`config.mk`:
```
export PLATFORM = ihp-sg13g2
export DESIGN_NAME = mac_accum
export DESIGN_NICKNAME = d
export VERILOG_FILES = /design/src/rtl/dsp_pkg.sv /design/src/rtl/dsp_sat.sv /design/src/rtl/mac_accum.sv
export SDC_FILE = /design/constraint.sdc
export NUM_CORES = 1
export LEC_CHECK = 0
export BUFFER_PORTS_ARGS = -buffer_cell sg13g2_buf_4
export CORE_MARGIN = 22
export CORE_UTILIZATION = 52
export CTS_CLUSTER_DIAMETER = 50
export DETAILED_ROUTE_END_ITERATION = 8
export HOLD_SLACK_MARGIN = 0.03
export PLACE_DENSITY = 0.77
export SLEW_MARGIN = 40
export SYNTH_ARGS = -nofsm -noshare
export SYNTH_HDL_FRONTEND = slang
export SYNTH_SLANG_ARGS = --single-unit
export TNS_END_PERCENT = 100
```
`constraint.sdc`:
```
create_clock -name clk -period 4.55 [get_ports clk]
set_input_delay 0.2275 -clock clk [delete_from_list [all_inputs] [get_ports clk]]
set_output_delay 0.2275 -clock clk [all_outputs]
set_load 0.03 [all_outputs]
```
`src/rtl/dsp_pkg.sv`:
```
// Shared fixed-point constants and types for the DSP datapath blocks.
package dsp_pkg;

   localparam int unsigned DATA_W  = 32;
   localparam int unsigned FRAC_W  = 16;
   localparam int unsigned GUARD_W = 8;
   localparam int unsigned ACC_W   = DATA_W + GUARD_W;

   localparam logic [DATA_W-1:0] SAT_MAX = {1'b0, {(DATA_W-1){1'b1}}};
   localparam logic [DATA_W-1:0] SAT_MIN = {1'b1, {(DATA_W-1){1'b0}}};

   typedef enum logic [1:0] {
      ST_IDLE  = 2'd0,
      ST_ACCUM = 2'd1,
      ST_HOLD  = 2'd2
   } state_t;

endpackage

```
`src/rtl/dsp_sat.sv`:
```
// Clamp a guarded accumulator to a signed DATA_W sample; flags when clamping occurred.
module dsp_sat #(
   parameter int unsigned DATA_W  = dsp_pkg::DATA_W,
   parameter int unsigned GUARD_W = dsp_pkg::GUARD_W
) (
   input  logic [DATA_W+GUARD_W-1:0] i_acc,
   output logic [DATA_W-1:0]         o_data_c,
   output logic                      o_sat_c
);

   localparam int unsigned ACC_W = DATA_W + GUARD_W;

   logic [GUARD_W:0] w_top;
   logic             w_fits;

   // The value fits when the guard bits are pure sign extension.
   always_comb begin
      w_top    = i_acc[ACC_W-1:DATA_W-1];
      w_fits   = (&w_top) || (~|w_top);
      o_sat_c  = !w_fits;
      if (w_fits)
         o_data_c = i_acc[DATA_W-1:0];
      else if (i_acc[ACC_W-1])
         o_data_c = {1'b1, {(DATA_W-1){1'b0}}};
      else
         o_data_c = {1'b0, {(DATA_W-1){1'b1}}};
   end

endmodule

```
`src/rtl/mac_accum.sv`:
```
// Accumulates a stream of signed Q15.16 terms and presents one saturated sum per packet.
module mac_accum
   import dsp_pkg::*;
#(
   parameter int unsigned DATA_W    = dsp_pkg::DATA_W,
   parameter int unsigned GUARD_W   = dsp_pkg::GUARD_W,
   parameter int unsigned MAX_TERMS = 256
) (
   input  logic                         clk,
   input  logic                         rst_n,
   input  logic                         clear,
   input  logic                         in_valid,
   output logic                         in_ready,
   input  logic [DATA_W-1:0]            in_data,
   input  logic                         in_last,
   output logic                         out_valid,
   input  logic                         out_ready,
   output logic [DATA_W-1:0]            out_data,
   output logic                         out_sat,
   output logic [$clog2(MAX_TERMS):0]   out_count
);

   localparam int unsigned ACC_W = DATA_W + GUARD_W;
   localparam int unsigned CNT_W = $clog2(MAX_TERMS) + 1;

   state_t             r_state, w_state_next;
   logic [ACC_W-1:0]   r_acc, w_acc_next, w_sum;
   logic [CNT_W-1:0]   r_count, w_count_next, w_count_inc;
   logic               r_out_valid;
   logic [DATA_W-1:0]  r_out_data;
   logic               r_out_sat;
   logic [CNT_W-1:0]   r_out_count;
   logic               w_accept, w_load, w_release;
   logic [DATA_W-1:0]  w_sat_data;
   logic               w_sat_flag;

   assign in_ready  = (r_state != ST_HOLD);
   assign out_valid = r_out_valid;
   assign out_data  = r_out_data;
   assign out_sat   = r_out_sat;
   assign out_count = r_out_count;

   dsp_sat #(
      .DATA_W  (DATA_W),
      .GUARD_W (GUARD_W)
   ) u_sat (
      .i_acc    (w_sum),
      .o_data_c (w_sat_data),
      .o_sat_c  (w_sat_flag)
   );

   // Next-state and accumulator update; clear overrides everything.
   always_comb begin
      w_state_next = r_state;
      w_acc_next   = r_acc;
      w_count_next = r_count;
      w_load       = 1'b0;
      w_release    = 1'b0;
      w_accept     = in_valid && in_ready;
      w_sum        = ((r_state == ST_IDLE) ? ACC_W'(0) : r_acc)
                     + {{GUARD_W{in_data[DATA_W-1]}}, in_data};
      w_count_inc  = (r_state == ST_IDLE) ? CNT_W'(1) : (r_count + CNT_W'(1));

      case (r_state)
         ST_IDLE, ST_ACCUM: begin
            if (w_accept) begin
               w_acc_next   = w_sum;
               w_count_next = w_count_inc;
               if (in_last || (w_count_inc == CNT_W'(MAX_TERMS))) begin
                  w_state_next = ST_HOLD;
                  w_load       = 1'b1;
               end else begin
                  w_state_next = ST_ACCUM;
               end
            end
         end
         ST_HOLD: begin
            if (out_ready) begin
               w_state_next = ST_IDLE;
               w_acc_next   = '0;
               w_count_next = '0;
               w_release    = 1'b1;
            end
         end
         default: begin
            w_state_next = ST_IDLE;
            w_acc_next   = '0;
            w_count_next = '0;
         end
      endcase

      if (clear) begin
         w_state_next = ST_IDLE;
         w_acc_next   = '0;
         w_count_next = '0;
         w_load       = 1'b0;
         w_release    = 1'b0;
      end
   end

   always_ff @(posedge clk or negedge rst_n) begin
      if (!rst_n) begin
         r_state <= ST_IDLE;
         r_acc   <= '0;
         r_count <= '0;
      end else begin
         r_state <= w_state_next;
         r_acc   <= w_acc_next;
         r_count <= w_count_next;
      end
   end

   // Result registers stay frozen while the sum is held.
   always_ff @(posedge clk or negedge rst_n) begin
      if (!rst_n) begin
         r_out_valid <= 1'b0;
         r_out_data  <= '0;
         r_out_sat   <= 1'b0;
         r_out_count <= '0;
      end else if (clear) begin
         r_out_valid <= 1'b0;
      end else if (w_load) begin
         r_out_valid <= 1'b1;
         r_out_data  <= w_sat_data;
         r_out_sat   <= w_sat_flag;
         r_out_count <= w_count_next;
      end else if (w_release) begin
         r_out_valid <= 1'b0;
      end
   end

endmodule
```
==> qor.csv, run 1 <==
metric,value,unit
status,"finished, violations left",
failed_checks,fanout limit,
reg_power_frac,0.487,
setup.worst_path.class,register to register,
flow.area_growth_from_synthesis,10.6,%
ys_seq_area_frac,0.310,
drive_above_1_share,0.0805,
cts.sinks,94,
net_switching_power,0.659,mW
via_count_of_the_first_global_routing_pass,8199,
die_area,0.0454,mm2
routedWlPerCell,26.5,um
cts_root_buf,sg13g2_buf_8,
layout_common_cells,"179 x sg13g2_o21ai_1, 114 x sg13g2_buf_1, 104 x sg13g2_nand2_1",
die-height,213,um
rrSetupSlack,0.94,ns
setup_violators_final,0,
vdd_drop_max,6.96,mV
number_of_hold_violations_in_the_final_report,0,
cellInternalPower,2.01,mW
initial_util,0.530,
hold_slack,0.0955,ns
min_to,r_count[1]$_DFF_PN0_,
end_kind,register,
globalRouteTotalUtil,0.0991,
holdCritStartpoint,clear,
netlist_area_before_placement,0.0148,mm2
synthesis.instances,1173,
fp-row-count,44,
fin_skew,0.0131,ns
fillCellCount,1581,
ys.warnings.count,1,
reg2regPathDepth,17,
min_delay_path_depth,2,
arrival,3.79,ns
antenna_found_initial,0,
rsz_0062_raised_after_global_routing,false,
firstDrtPassIters,7,
tritoncts.num_buffers,17,
worst_slew_margin_rel,0.821,
reg2reg_from,r_state[0]$_DFFE_PN0P_,
core,0.0280,mm2
via_count_of_the_routed_design,8559,
floorplan.die.width,213,um
crit_required,4.73,ns
worst_slew_pin_slew,0.449,ns
grt_first_pass_wirelength,52900,um
cts_tree,done,
finalCritPeriodShare,0.793,
h-tree-depth,4,
drt_iter0_markers,621,
period_minus_slack,3.61,ns
power_frac_comb,0.219,
synth.top_cells.by_area,"sg13g2_dfrbpq_1 31%, sg13g2_o21ai_1 11%, sg13g2_nand2_1 5.1%",
globalRouteOverflowTotal,0,
ys_ff_latch,94,
p_per_area,163,mW/mm2
swShare,0.246,
clk-insertion-delay-late,0.30,ns
insertedDiodeCount,0,
dp.final_hpwl,26800,um
syn-num-nets,1211,
port-buffer-count,81,
cts_hold_repair.buffers,0,
top_cell_type_by_total_area_after_synthesis,sg13g2_dfrbpq_1,
drt.antenna.violating_nets,0,
maximum_number_of_pins_on_one_net_before_global_route_repair,17,
leakage,810,nW
syn-mean-instance-area,12.7,um2
routabilityCongestion,0.529,
mostFrequentLayoutCell,sg13g2_o21ai_1,
finalMaxSlewViolations,0,
synth.top_cell.area_share,0.310,
critical_path.startpoint_type,register,
cts.reportedPaths.clkPinSlew,0.03,ns
cp_max_fo,8,
hold_path.class,input port to register,
critical_path.reg2reg.endpoint,out_data[8]$_DFFE_PN0P_,
post_cts_resized,0,
drt-vias-per-instance,6.76,
nWellTaps,0,
yosysUniqueCellTypes,32,
final_nets,1305,
drv_fanout,1,
share_clk_of_total_power,0.294,
io_pins,82,
finalSetupTns,0,ns
postCtsSetupRepairBufs,0,
drc,0,
clockBufferDepth,2,
drv.max_cap_violation_count,0,
routed_wirelength,33600,um
max_clock_freq,277,MHz
synth_top_flop_cell,sg13g2_dfrbpq_1,
==> state kept, by name, summed over array words and instances, names as in the netlist <==
name / cells
out_count: 9
out_valid: 1
out_sat: 1
r_acc: 40
r_state: 2
r_count: 9
out_data: 32
==> Yosys cell counts (3+ instances only) <==
cell type / n
sg13g2_o21ai_1: 179
sg13g2_nand2_1: 104
sg13g2_nor2_1: 103
sg13g2_dfrbpq_1: 94
sg13g2_inv_1: 90
sg13g2_a21oi_1: 74
sg13g2_buf_1: 74
sg13g2_a22oi_1: 50
sg13g2_a21o_1: 42
sg13g2_xnor2_1: 42
sg13g2_and2_1: 41
sg13g2_nand3_1: 38
sg13g2_nor2b_1: 33
sg13g2_a221oi_1: 26
sg13g2_xor2_1: 26
sg13g2_buf_2: 23
sg13g2_nor3_1: 20
sg13g2_nand4_1: 16
sg13g2_and3_1: 14
sg13g2_mux2_1: 14
sg13g2_or2_1: 14
sg13g2_buf_8: 12
sg13g2_nand2b_1: 12
sg13g2_buf_4: 11
sg13g2_nand3b_1: 6
sg13g2_and4_1: 4
sg13g2_or3_1: 3
==> per-layer routing <==
| layer | global-route usage | vias to the layer above | wire [um] |
|---|---|---|---|
| Metal5 | 0 | - | 45 |
| Metal1 | - | 4241 | - |
| Metal3 | 0.153 | 423 | 14600 |
| Metal2 | 0.252 | 3888 | 16300 |
| Metal4 | 0.00266 | 7 | 2640 |
==> how the worst max path moves through the flow <==
stage	slack, ns	depth (start not counted)	from	to
2_1_floorplan	2.09	17	in_data[0]	out_data[12]$_DFFE_PN0P_
3_3_place_gp	1.11	17	r_state[0]$_DFFE_PN0P_	out_data[9]$_DFFE_PN0P_
3_5_place_dp	0.99	17	r_state[0]$_DFFE_PN0P_	out_data[10]$_DFFE_PN0P_
4_1_cts	0.98	17	r_state[0]$_DFFE_PN0P_	out_data[9]$_DFFE_PN0P_
5_1_grt	0.62	17	r_state[0]$_DFFE_PN0P_	out_data[9]$_DFFE_PN0P_
6_report	0.94	17	r_state[0]$_DFFE_PN0P_	out_data[8]$_DFFE_PN0P_
==> cell type report <==
type                       instances  area, um2  share of cell area
multi-input combinational        869       8560               0.521
sequential                        94       4600               0.280
timing repair buffer             195       2000               0.122
clock buffer                      17        749              0.0456
inverter                          90        490              0.0298
clock inverter                     2       10.9            0.000663
==> worst max-delay path, stage by stage, from the launching register on <==
cell and delay (ns):
sg13g2_dfrbpq_1 0.22, sg13g2_nor2_1 0.36, sg13g2_buf_1 0.24, sg13g2_buf_1 0.17
sg13g2_nor2_1 0.07, sg13g2_and3_1 0.10, sg13g2_a21o_1 0.16, sg13g2_a21oi_1 0.22
sg13g2_o21ai_1 0.22, sg13g2_a21oi_2 0.21, sg13g2_mux2_1 0.23, sg13g2_a221oi_1 0.16
sg13g2_nand4_1 0.17, sg13g2_o21ai_1 0.31, sg13g2_buf_1 0.23, sg13g2_buf_1 0.21
sg13g2_o21ai_1 0.09, sg13g2_a21o_1 0.12
==> stage by stage <==
step | instance area, um2 | worst slack (ns) | util | total power, mW | instances
after global routing | 16400 | 0.623 | 0.586 | 2.78 | 1267
after global placement | 15700 | 1.11 | 0.559 | 1.88 | 1248
after CTS | 16400 | 0.980 | 0.586 | 2.68 | 1267
after floorplan | 14800 | 2.09 | - | 1.68 | 1173
after detailed placement | 15700 | 0.993 | 0.559 | 1.89 | 1248
final | 16400 | 0.940 | 0.586 | 2.67 | 1267
==> kinds of logic (layout without fill, tap and decap cells) <==
logic type	after synthesis	after routing	share of synthesized area
compound gates	374	374	0.255
xor+xnor	68	68	0.0665
buf+inv	210	304	0.113
flops	94	94	0.310
mux	14	14	0.0171
simple gates	413	413	0.238
==> power by group through the flow <==
| stage | Combinational [mW] | Clock [mW] | Sequential (mW) |
|---|---|---|---|
| after floorplan | 0.330 | 0 | 1.35 |
| after global placement | 0.575 | 0 | 1.31 |
| after detailed placement | 0.581 | 0 | 1.31 |
| after CTS | 0.584 | 0.797 | 1.30 |
| after global routing | 0.637 | 0.832 | 1.31 |
| final | 0.586 | 0.786 | 1.30 |
No activity file was read; power rests on OpenSTA's default activity.
==> inputs of run 2 (changes only) <==
--- a/config.mk
+++ b/config.mk
@@ -5,13 +5,14 @@
 export SDC_FILE = /design/constraint.sdc
 export NUM_CORES = 1
 export LEC_CHECK = 0
+export ABC_AREA = 1
 export BUFFER_PORTS_ARGS = -buffer_cell sg13g2_buf_4
 export CORE_MARGIN = 22
 export CORE_UTILIZATION = 52
 export CTS_CLUSTER_DIAMETER = 50
 export DETAILED_ROUTE_END_ITERATION = 8
 export HOLD_SLACK_MARGIN = 0.03
-export PLACE_DENSITY = 0.77
+export PLACE_DENSITY = 0.81
 export SLEW_MARGIN = 40
 export SYNTH_ARGS = -nofsm -noshare
 export SYNTH_HDL_FRONTEND = slang
==> constraint.sdc (replaced) <==
create_clock -name clk -period 3.2 [get_ports clk]
set_input_delay 0.16 -clock clk [delete_from_list [all_inputs] [get_ports clk]]
set_output_delay 0.16 -clock clk [all_outputs]
set_load 0.03 [all_outputs]
==> qor.csv, run 2 <==
metric,value,unit,change
die-height,196,um,-8.1%
yosys.cell_count.top_type,sg13g2_nand2_1,,
maximum_number_of_pins_on_one_net_before_global_route_repair,17,,unchanged
worst_slew_margin_rel,0.816,,-0.00460
flow.area_growth_from_synthesis,22.1,%,
cts_root_buf,sg13g2_buf_8,,
largest_reg_flops,40,,unchanged
fp-row-count,39,,-11%
routabilityCongestion,0.518,,-2.1%
arrival,3.42,ns,-0.37 ns
initial_util,0.536,,+0.00608
synth.top_cell.area_share,0.384,,+0.0741
tritoncts.num_buffers,17,,unchanged
ys_ff_latch,94,,unchanged
final_nets,1151,,-12%
syn-mean-instance-area,12.9,um2,+2.0%
post-place-cells,1044,,-16%
insertedDiodeCount,0,,unchanged
dp.final_hpwl,18800,um,-30%
critPathMostFrequentCell,sg13g2_nand2_2,,
yosysUniqueCellTypes,27,,-16%
grt_first_pass_wirelength,36900,um,-30%
postPlaceCellArea,0.0133,mm2,-15%
critical_path.startpoint,r_state[1]$_DFFE_PN0P_,,
globalRoute.busiestLayer,Metal2,,
rsz_0062_raised_after_global_routing,true,,
netlist_area_before_placement,0.0120,mm2,-19%
drv_fanout,1,,unchanged
drc,0,,unchanged
hold_path.class,input port to async pin,,
global_route.usage.metal4,0,,-0.00266
metal3RoutedLength,10400,um,-28%
via_count_of_the_routed_design,6254,,-27%
cts.sinks,94,,unchanged
setup.worst_path.class,register to register,,
io_pins,82,,unchanged
antenna_found_initial,0,,unchanged
nWellTaps,0,,unchanged
wl_metal4,930,um,-65%
mostFrequentLayoutCell,sg13g2_nand2_1,,
failed_checks,"fanout limit, setup timing",,
drt.antenna.violating_nets,0,,unchanged
via_count_of_the_first_global_routing_pass,6024,,-27%
p_per_area,272,mW/mm2,+67%
synth.top_cells.by_area,"sg13g2_dfrbpq_1 38%, sg13g2_nand2_2 12%, sg13g2_nand2_1 9.6%",,
h-tree-depth,4,,unchanged
cpLargestDelayFamily,simple AND/OR/NAND/NOR gates,,
layout_common_cells,"153 x sg13g2_nand2_1, 144 x sg13g2_inv_1, 138 x sg13g2_nand2_2",,
netlist_top_cells_count,"159 x sg13g2_nand2_1, 142 x sg13g2_inv_1, 132 x sg13g2_nand2_2, 94 x sg13g2_dfrbpq_1",,
ys.warnings.count,1,,unchanged
crit_slowest_cell,sg13g2_dfrbpq_2,,
core,0.0224,mm2,-20%
critical_path.startpoint_type,register,,
post_layout_power,3.97,mW,+49%
period_minus_slack,3.24,ns,-0.372 ns
clk-insertion-delay-late,0.30,ns,about the same
metal3_usage_grt,0.133,,-0.0203
stdcell_count,1113,,-12%
vdd_drop_max,7.58,mV,+9.0%
firstDrtPassIters,5,,-2
setup_violators_final,18,,+18
crit_required,3.38,ns,-1.35 ns
setup_ws,-0.0375,ns,-0.978 ns
cts_tree,done,,
status,"finished, violations left",,
clockBufferDepth,2,,unchanged
fin_skew,0.00523,ns,-0.00784 ns
synthesis.instances,928,,-21%
routed_wirelength,23900,um,-29%
design_area,0.0146,mm2,-11%
top_cell_type_by_total_area_after_synthesis,sg13g2_dfrbpq_1,,
end_kind,register,,
drive_above_1_share,0.241,,+0.160
drt-vias-per-instance,5.62,,-17%
drt_iter0_markers,325,,-48%
routedWlPerCell,21.5,um,-19%
routedLengthmetal2,12500,um,-23%
drv.max_cap_violation_count,0,,unchanged
grt.metal2_usage,0.202,,-0.0504
die_area,0.0383,mm2,-15%
finalCritPeriodShare,1.01,,+0.218
syn-num-nets,966,,-20%
floorplan.die.width,196,um,-8.1%
reg2reg_from,r_state[1]$_DFFE_PN0P_,,
synth_top_flop_cell,sg13g2_dfrbpq_1,,
leakage,594,nW,-27%
cp_max_fo,6,,-2
ys_seq_area_frac,0.384,,+0.0741
finalMaxSlewViolations,0,,unchanged
critical-path-max-stage-delay,0.20,ns,-0.16 ns
largest-register,r_acc,,
port-buffer-count,81,,unchanged
worst_slew_pin_slew,0.461,ns,+0.0115 ns
max_clock_freq,309,MHz,+12%
critical_path_buf_inv_count,2,,-2
number_of_hold_violations_in_the_final_report,0,,unchanged
globalRouteTotalUtil,0.0818,,-0.0173
globalRouteOverflowTotal,0,,unchanged
cts.reportedPaths.clkPinSlew,0.03,ns,about the same
==> run 2: kinds of logic (layout without fill, tap and decap cells) <==
kind of cell           after synthesis  in the layout  synth area share
AND/OR/NAND/NOR                    467            467             0.340
buffers and inverters              171            356            0.0980
AO/OA/AOI/OAI                      142            142             0.110
flip-flops                          94             94             0.384
XOR/XNOR                            46             46            0.0557
multiplexers                         8              8            0.0121
==> run 2: area by class of cell <==
class | count | area [um2]
Sequential cell | 94 | 4610
Clock inverter | 2 | 10.9
Inverter | 142 | 773
Fill cell | 1114 | 7730
Timing Repair Buffer | 195 | 2240
Clock buffer | 17 | 749
Multi-Input combinational cell | 663 | 6250
==> run 2: per-stage QoR <==
stage / util / hold WS (ns) / setup WS, ns / TNS, ns
floorplan: - / 0.257 / 0.436 / 0
global placement: 0.596 / 0.280 / 0.112 / 0
detailed placement: 0.596 / 0.282 / -0.0317 / -0.179
CTS: 0.633 / 0.0414 / 0.0209 / 0
global route: 0.654 / 0.0580 / -0.282 / -7.92
finish: 0.654 / 0.0715 / -0.0375 / -0.165
==> run 2: per-layer routing <==
layer / vias up / share of wire
Metal3: 175 / 0.44
Metal2: 2753 / 0.52
Metal1: 3324 / -
Metal4: 2 / 0.039
Metal5: - / 0.00021
==> run 2: final timing paths <==
| kind | end | slack (ns) | depth (start not counted) |
|---|---|---|---|
| setup / recovery | out_data[0]$_DFFE_PN0P_ | -0.04 | 41 |
| hold / removal | out_data[22]$_DFFE_PN0P_ | 0.07 | 1 |
| setup reg to reg | out_data[0]$_DFFE_PN0P_ | -0.04 | 41 |
| hold reg to reg | r_acc[34]$_DFFE_PN0P_ | 0.29 | 2 |
| max in group asynchronous | out_data[27]$_DFFE_PN0P_ | 2.31 | 4 |
| min in group clk | r_count[0]$_DFF_PN0_ | 0.07 | 3 |
==> run 2: timing repair <==
action,CTS,global route
hold buffers,0,0
pin swaps,3,16
setup buffers,8,43
cloned,0,0
endpoints found under the setup margin,24,32
gates resized for setup,4,26
==> run 2: power breakdown <==
group / internal, mW / switching (mW) / total (mW)
clock: 0.750 / 0.356 / 1.11
combinational: 0.393 / 0.559 / 0.952
sequential: 1.85 / 0.0682 / 1.92
total: 2.99 / 0.984 / 3.97
==> inputs of run 3 (changes only) <==
--- a/config.mk
+++ b/config.mk
@@ -6,7 +6,9 @@
 export NUM_CORES = 1
 export LEC_CHECK = 0
 export ABC_AREA = 1
+export ABC_CLOCK_PERIOD_IN_PS = 3200
 export BUFFER_PORTS_ARGS = -buffer_cell sg13g2_buf_4
+export CORE_ASPECT_RATIO = 1.5
 export CORE_MARGIN = 22
 export CORE_UTILIZATION = 52
 export CTS_CLUSTER_DIAMETER = 50
==> qor.csv, run 3 (synthesis gave the netlist of run 2 again) <==
metric,value,unit,change
cts.sinks,94,,unchanged
critPathMostFrequentCell,sg13g2_nand2_2,,
clk-insertion-delay-late,0.30,ns,about the same
share_clk_of_total_power,0.280,,+0.002
cts.reportedPaths.clkPinSlew,0.03,ns,about the same
maximum_number_of_pins_on_one_net_before_global_route_repair,17,,unchanged
arrival,3.59,ns,+0.17 ns
cts_hold_repair.buffers,0,,unchanged
finalCritPeriodShare,1.06,,+0.0510
routedWlPerCell,23.4,um,+9.1%
worst_slew_margin_rel,0.832,,+0.0156
tritoncts.num_buffers,17,,unchanged
flow.area_growth_from_synthesis,20.7,%,
largest_reg_flops,40,,unchanged
core,0.0229,mm2,+2.6%
failed_checks,"fanout limit, setup timing",,
net_switching_power,1.00,mW,+1.6%
crit_slowest_cell,sg13g2_dfrbpq_2,,
drt_iter0_markers,393,,+21%
cts_tree,done,,
drt.antenna.violating_nets,0,,unchanged
end_kind,register,,
drv_fanout,1,,unchanged
crit_required,3.39,ns,about the same
insertedDiodeCount,0,,unchanged
critical-path-max-stage-delay,0.19,ns,about the same
number_of_hold_violations_in_the_final_report,0,,unchanged
cp_max_fo,6,,unchanged
globalRouteOverflowTotal,0,,unchanged
io_pins,82,,unchanged
drc,0,,unchanged
antenna_found_initial,0,,unchanged
vdd_drop_max,10.2,mV,+34%
wl_metal4,1850,um,+99%
dp.final_hpwl,19600,um,+4.4%
globalRouteTotalUtil,0.0940,,+0.0122
via_count_of_the_first_global_routing_pass,6259,,+3.9%
routedLengthmetal2,14200,um,+14%
leakage,627,nW,+5.5%
metal3RoutedLength,10000,um,-4.0%
power_frac_comb,0.237,,-0.002
layout_common_cells,"153 x sg13g2_nand2_1, 144 x sg13g2_inv_1, 138 x sg13g2_nand2_2",,
design_area,0.0145,mm2,-1.2%
via_count_of_the_routed_design,6483,,+3.7%
setup_violators_final,32,,+14
cts_root_buf,sg13g2_buf_8,,
postPlaceCellArea,0.0133,mm2,-0.53%
floorplan.die.width,168,um,-14%
nWellTaps,0,,unchanged
die_area,0.0386,mm2,+0.72%
routed_wirelength,26100,um,+9.3%
critical_path.startpoint_type,register,,
hold_path.class,input port to async pin,,
fp-row-count,49,,+26%
swShare,0.252,,+0.00417
final_nets,1153,,+0.17%
status,"finished, violations left",,
setup.worst_path.class,register to register,,
port-buffer-count,81,,unchanged
post_layout_power,3.97,mW,about the same
worst_slew_pin_slew,0.422,ns,-0.0391 ns
p_per_area,275,mW/mm2,+1.1%
fin_skew,0.00673,ns,+0.00150 ns
routabilityCongestion,0.530,,+2.4%
period_minus_slack,3.40,ns,+0.163 ns
drive_above_1_share,0.232,,-0.00850
finalSetupTns,-5.16,ns,-4.99 ns
dr.max_layer_used,Metal5,,
die-height,230,um,+17%
setup_ws,-0.201,ns,-0.163 ns
rsz_0062_raised_after_global_routing,true,,
reg_power_frac,0.483,,about the same
grt_first_pass_wirelength,41200,um,+12%
clockBufferDepth,2,,unchanged
drt-vias-per-instance,5.81,,+3.5%
drv.max_cap_violation_count,0,,unchanged
finalMaxSlewViolations,0,,unchanged
largest-register,r_acc,,
dpl_worst_slack,-0.0668,ns,-0.0351 ns
max_clock_freq,294,MHz,-4.8%
cellInternalPower,2.97,mW,-0.61%
h-tree-depth,4,,unchanged
mostFrequentLayoutCell,sg13g2_nand2_1,,
initial_util,0.522,,-0.0135
firstDrtPassIters,5,,unchanged
## run 3: critical path, delay by kind of cell, from the launching register on
kind	cells	cell delay, ns
flip-flops	1	0.19
AND/OR/NAND/NOR	37	2.46
XOR/XNOR	1	0.11
buffers and inverters	5	0.55
## run 3: metal layers
metal | vias up | track usage
Metal5 | - | 0
Metal4 | 2 | 0.0121
Metal3 | 257 | 0.125
Metal2 | 2897 | 0.257
Metal1 | 3327 | -
## run 3: path summary, 6_finish.rpt
path	startpoint	endpoint	slack [ns]	cells past startpoint
min	rst_n	r_state[1]$_DFFE_PN0P_	0.08	1
max	r_state[0]$_DFFE_PN0P_	out_data[24]$_DFFE_PN0P_	-0.20	43
min in group clk	in_valid	r_count[0]$_DFF_PN0_	0.08	3
min reg2reg	r_acc[37]$_DFFE_PN0P_	r_acc[37]$_DFFE_PN0P_	0.30	2
max in group asynchronous	rst_n	out_data[30]$_DFFE_PN0P_	2.27	4
max reg2reg	r_state[0]$_DFFE_PN0P_	out_data[24]$_DFFE_PN0P_	-0.20	43
## run 3: what timing repair did
item                                    in CTS  in global routing
endpoints found under the setup margin      31                 34
pin swaps                                    5                 26
resized for setup                            2                 12
setup buffers                               55                 23
## run 3: power groups by stage
stage	Combinational (mW)	Clock, mW	Sequential [mW]
after global routing	1.03	1.17	1.94
after floorplan	0.480	0	2.02
after global placement	0.887	0	1.93
final	0.939	1.11	1.92
after detailed placement	0.898	0	1.93
after CTS	0.932	1.13	1.92
## run 3: final cells by class
cell class,instances,area (um2)
fillers,1208,8470
multi-input cells,663,6240
flip-flops and latches,94,4610
repair buffers,197,2090
inverters,142,773
clock buffers,17,749
clock inverters,2,10.9
## run 3: per-stage QoR
step,hold WS [ns],utilization,instances
3_3_place_gp,0.278,0.578,1041
2_1_floorplan,0.257,-,928
6_report,0.0789,0.631,1115
5_1_grt,0.0632,0.631,1115
3_5_place_dp,0.288,0.578,1041
4_1_cts,0.0599,0.629,1115
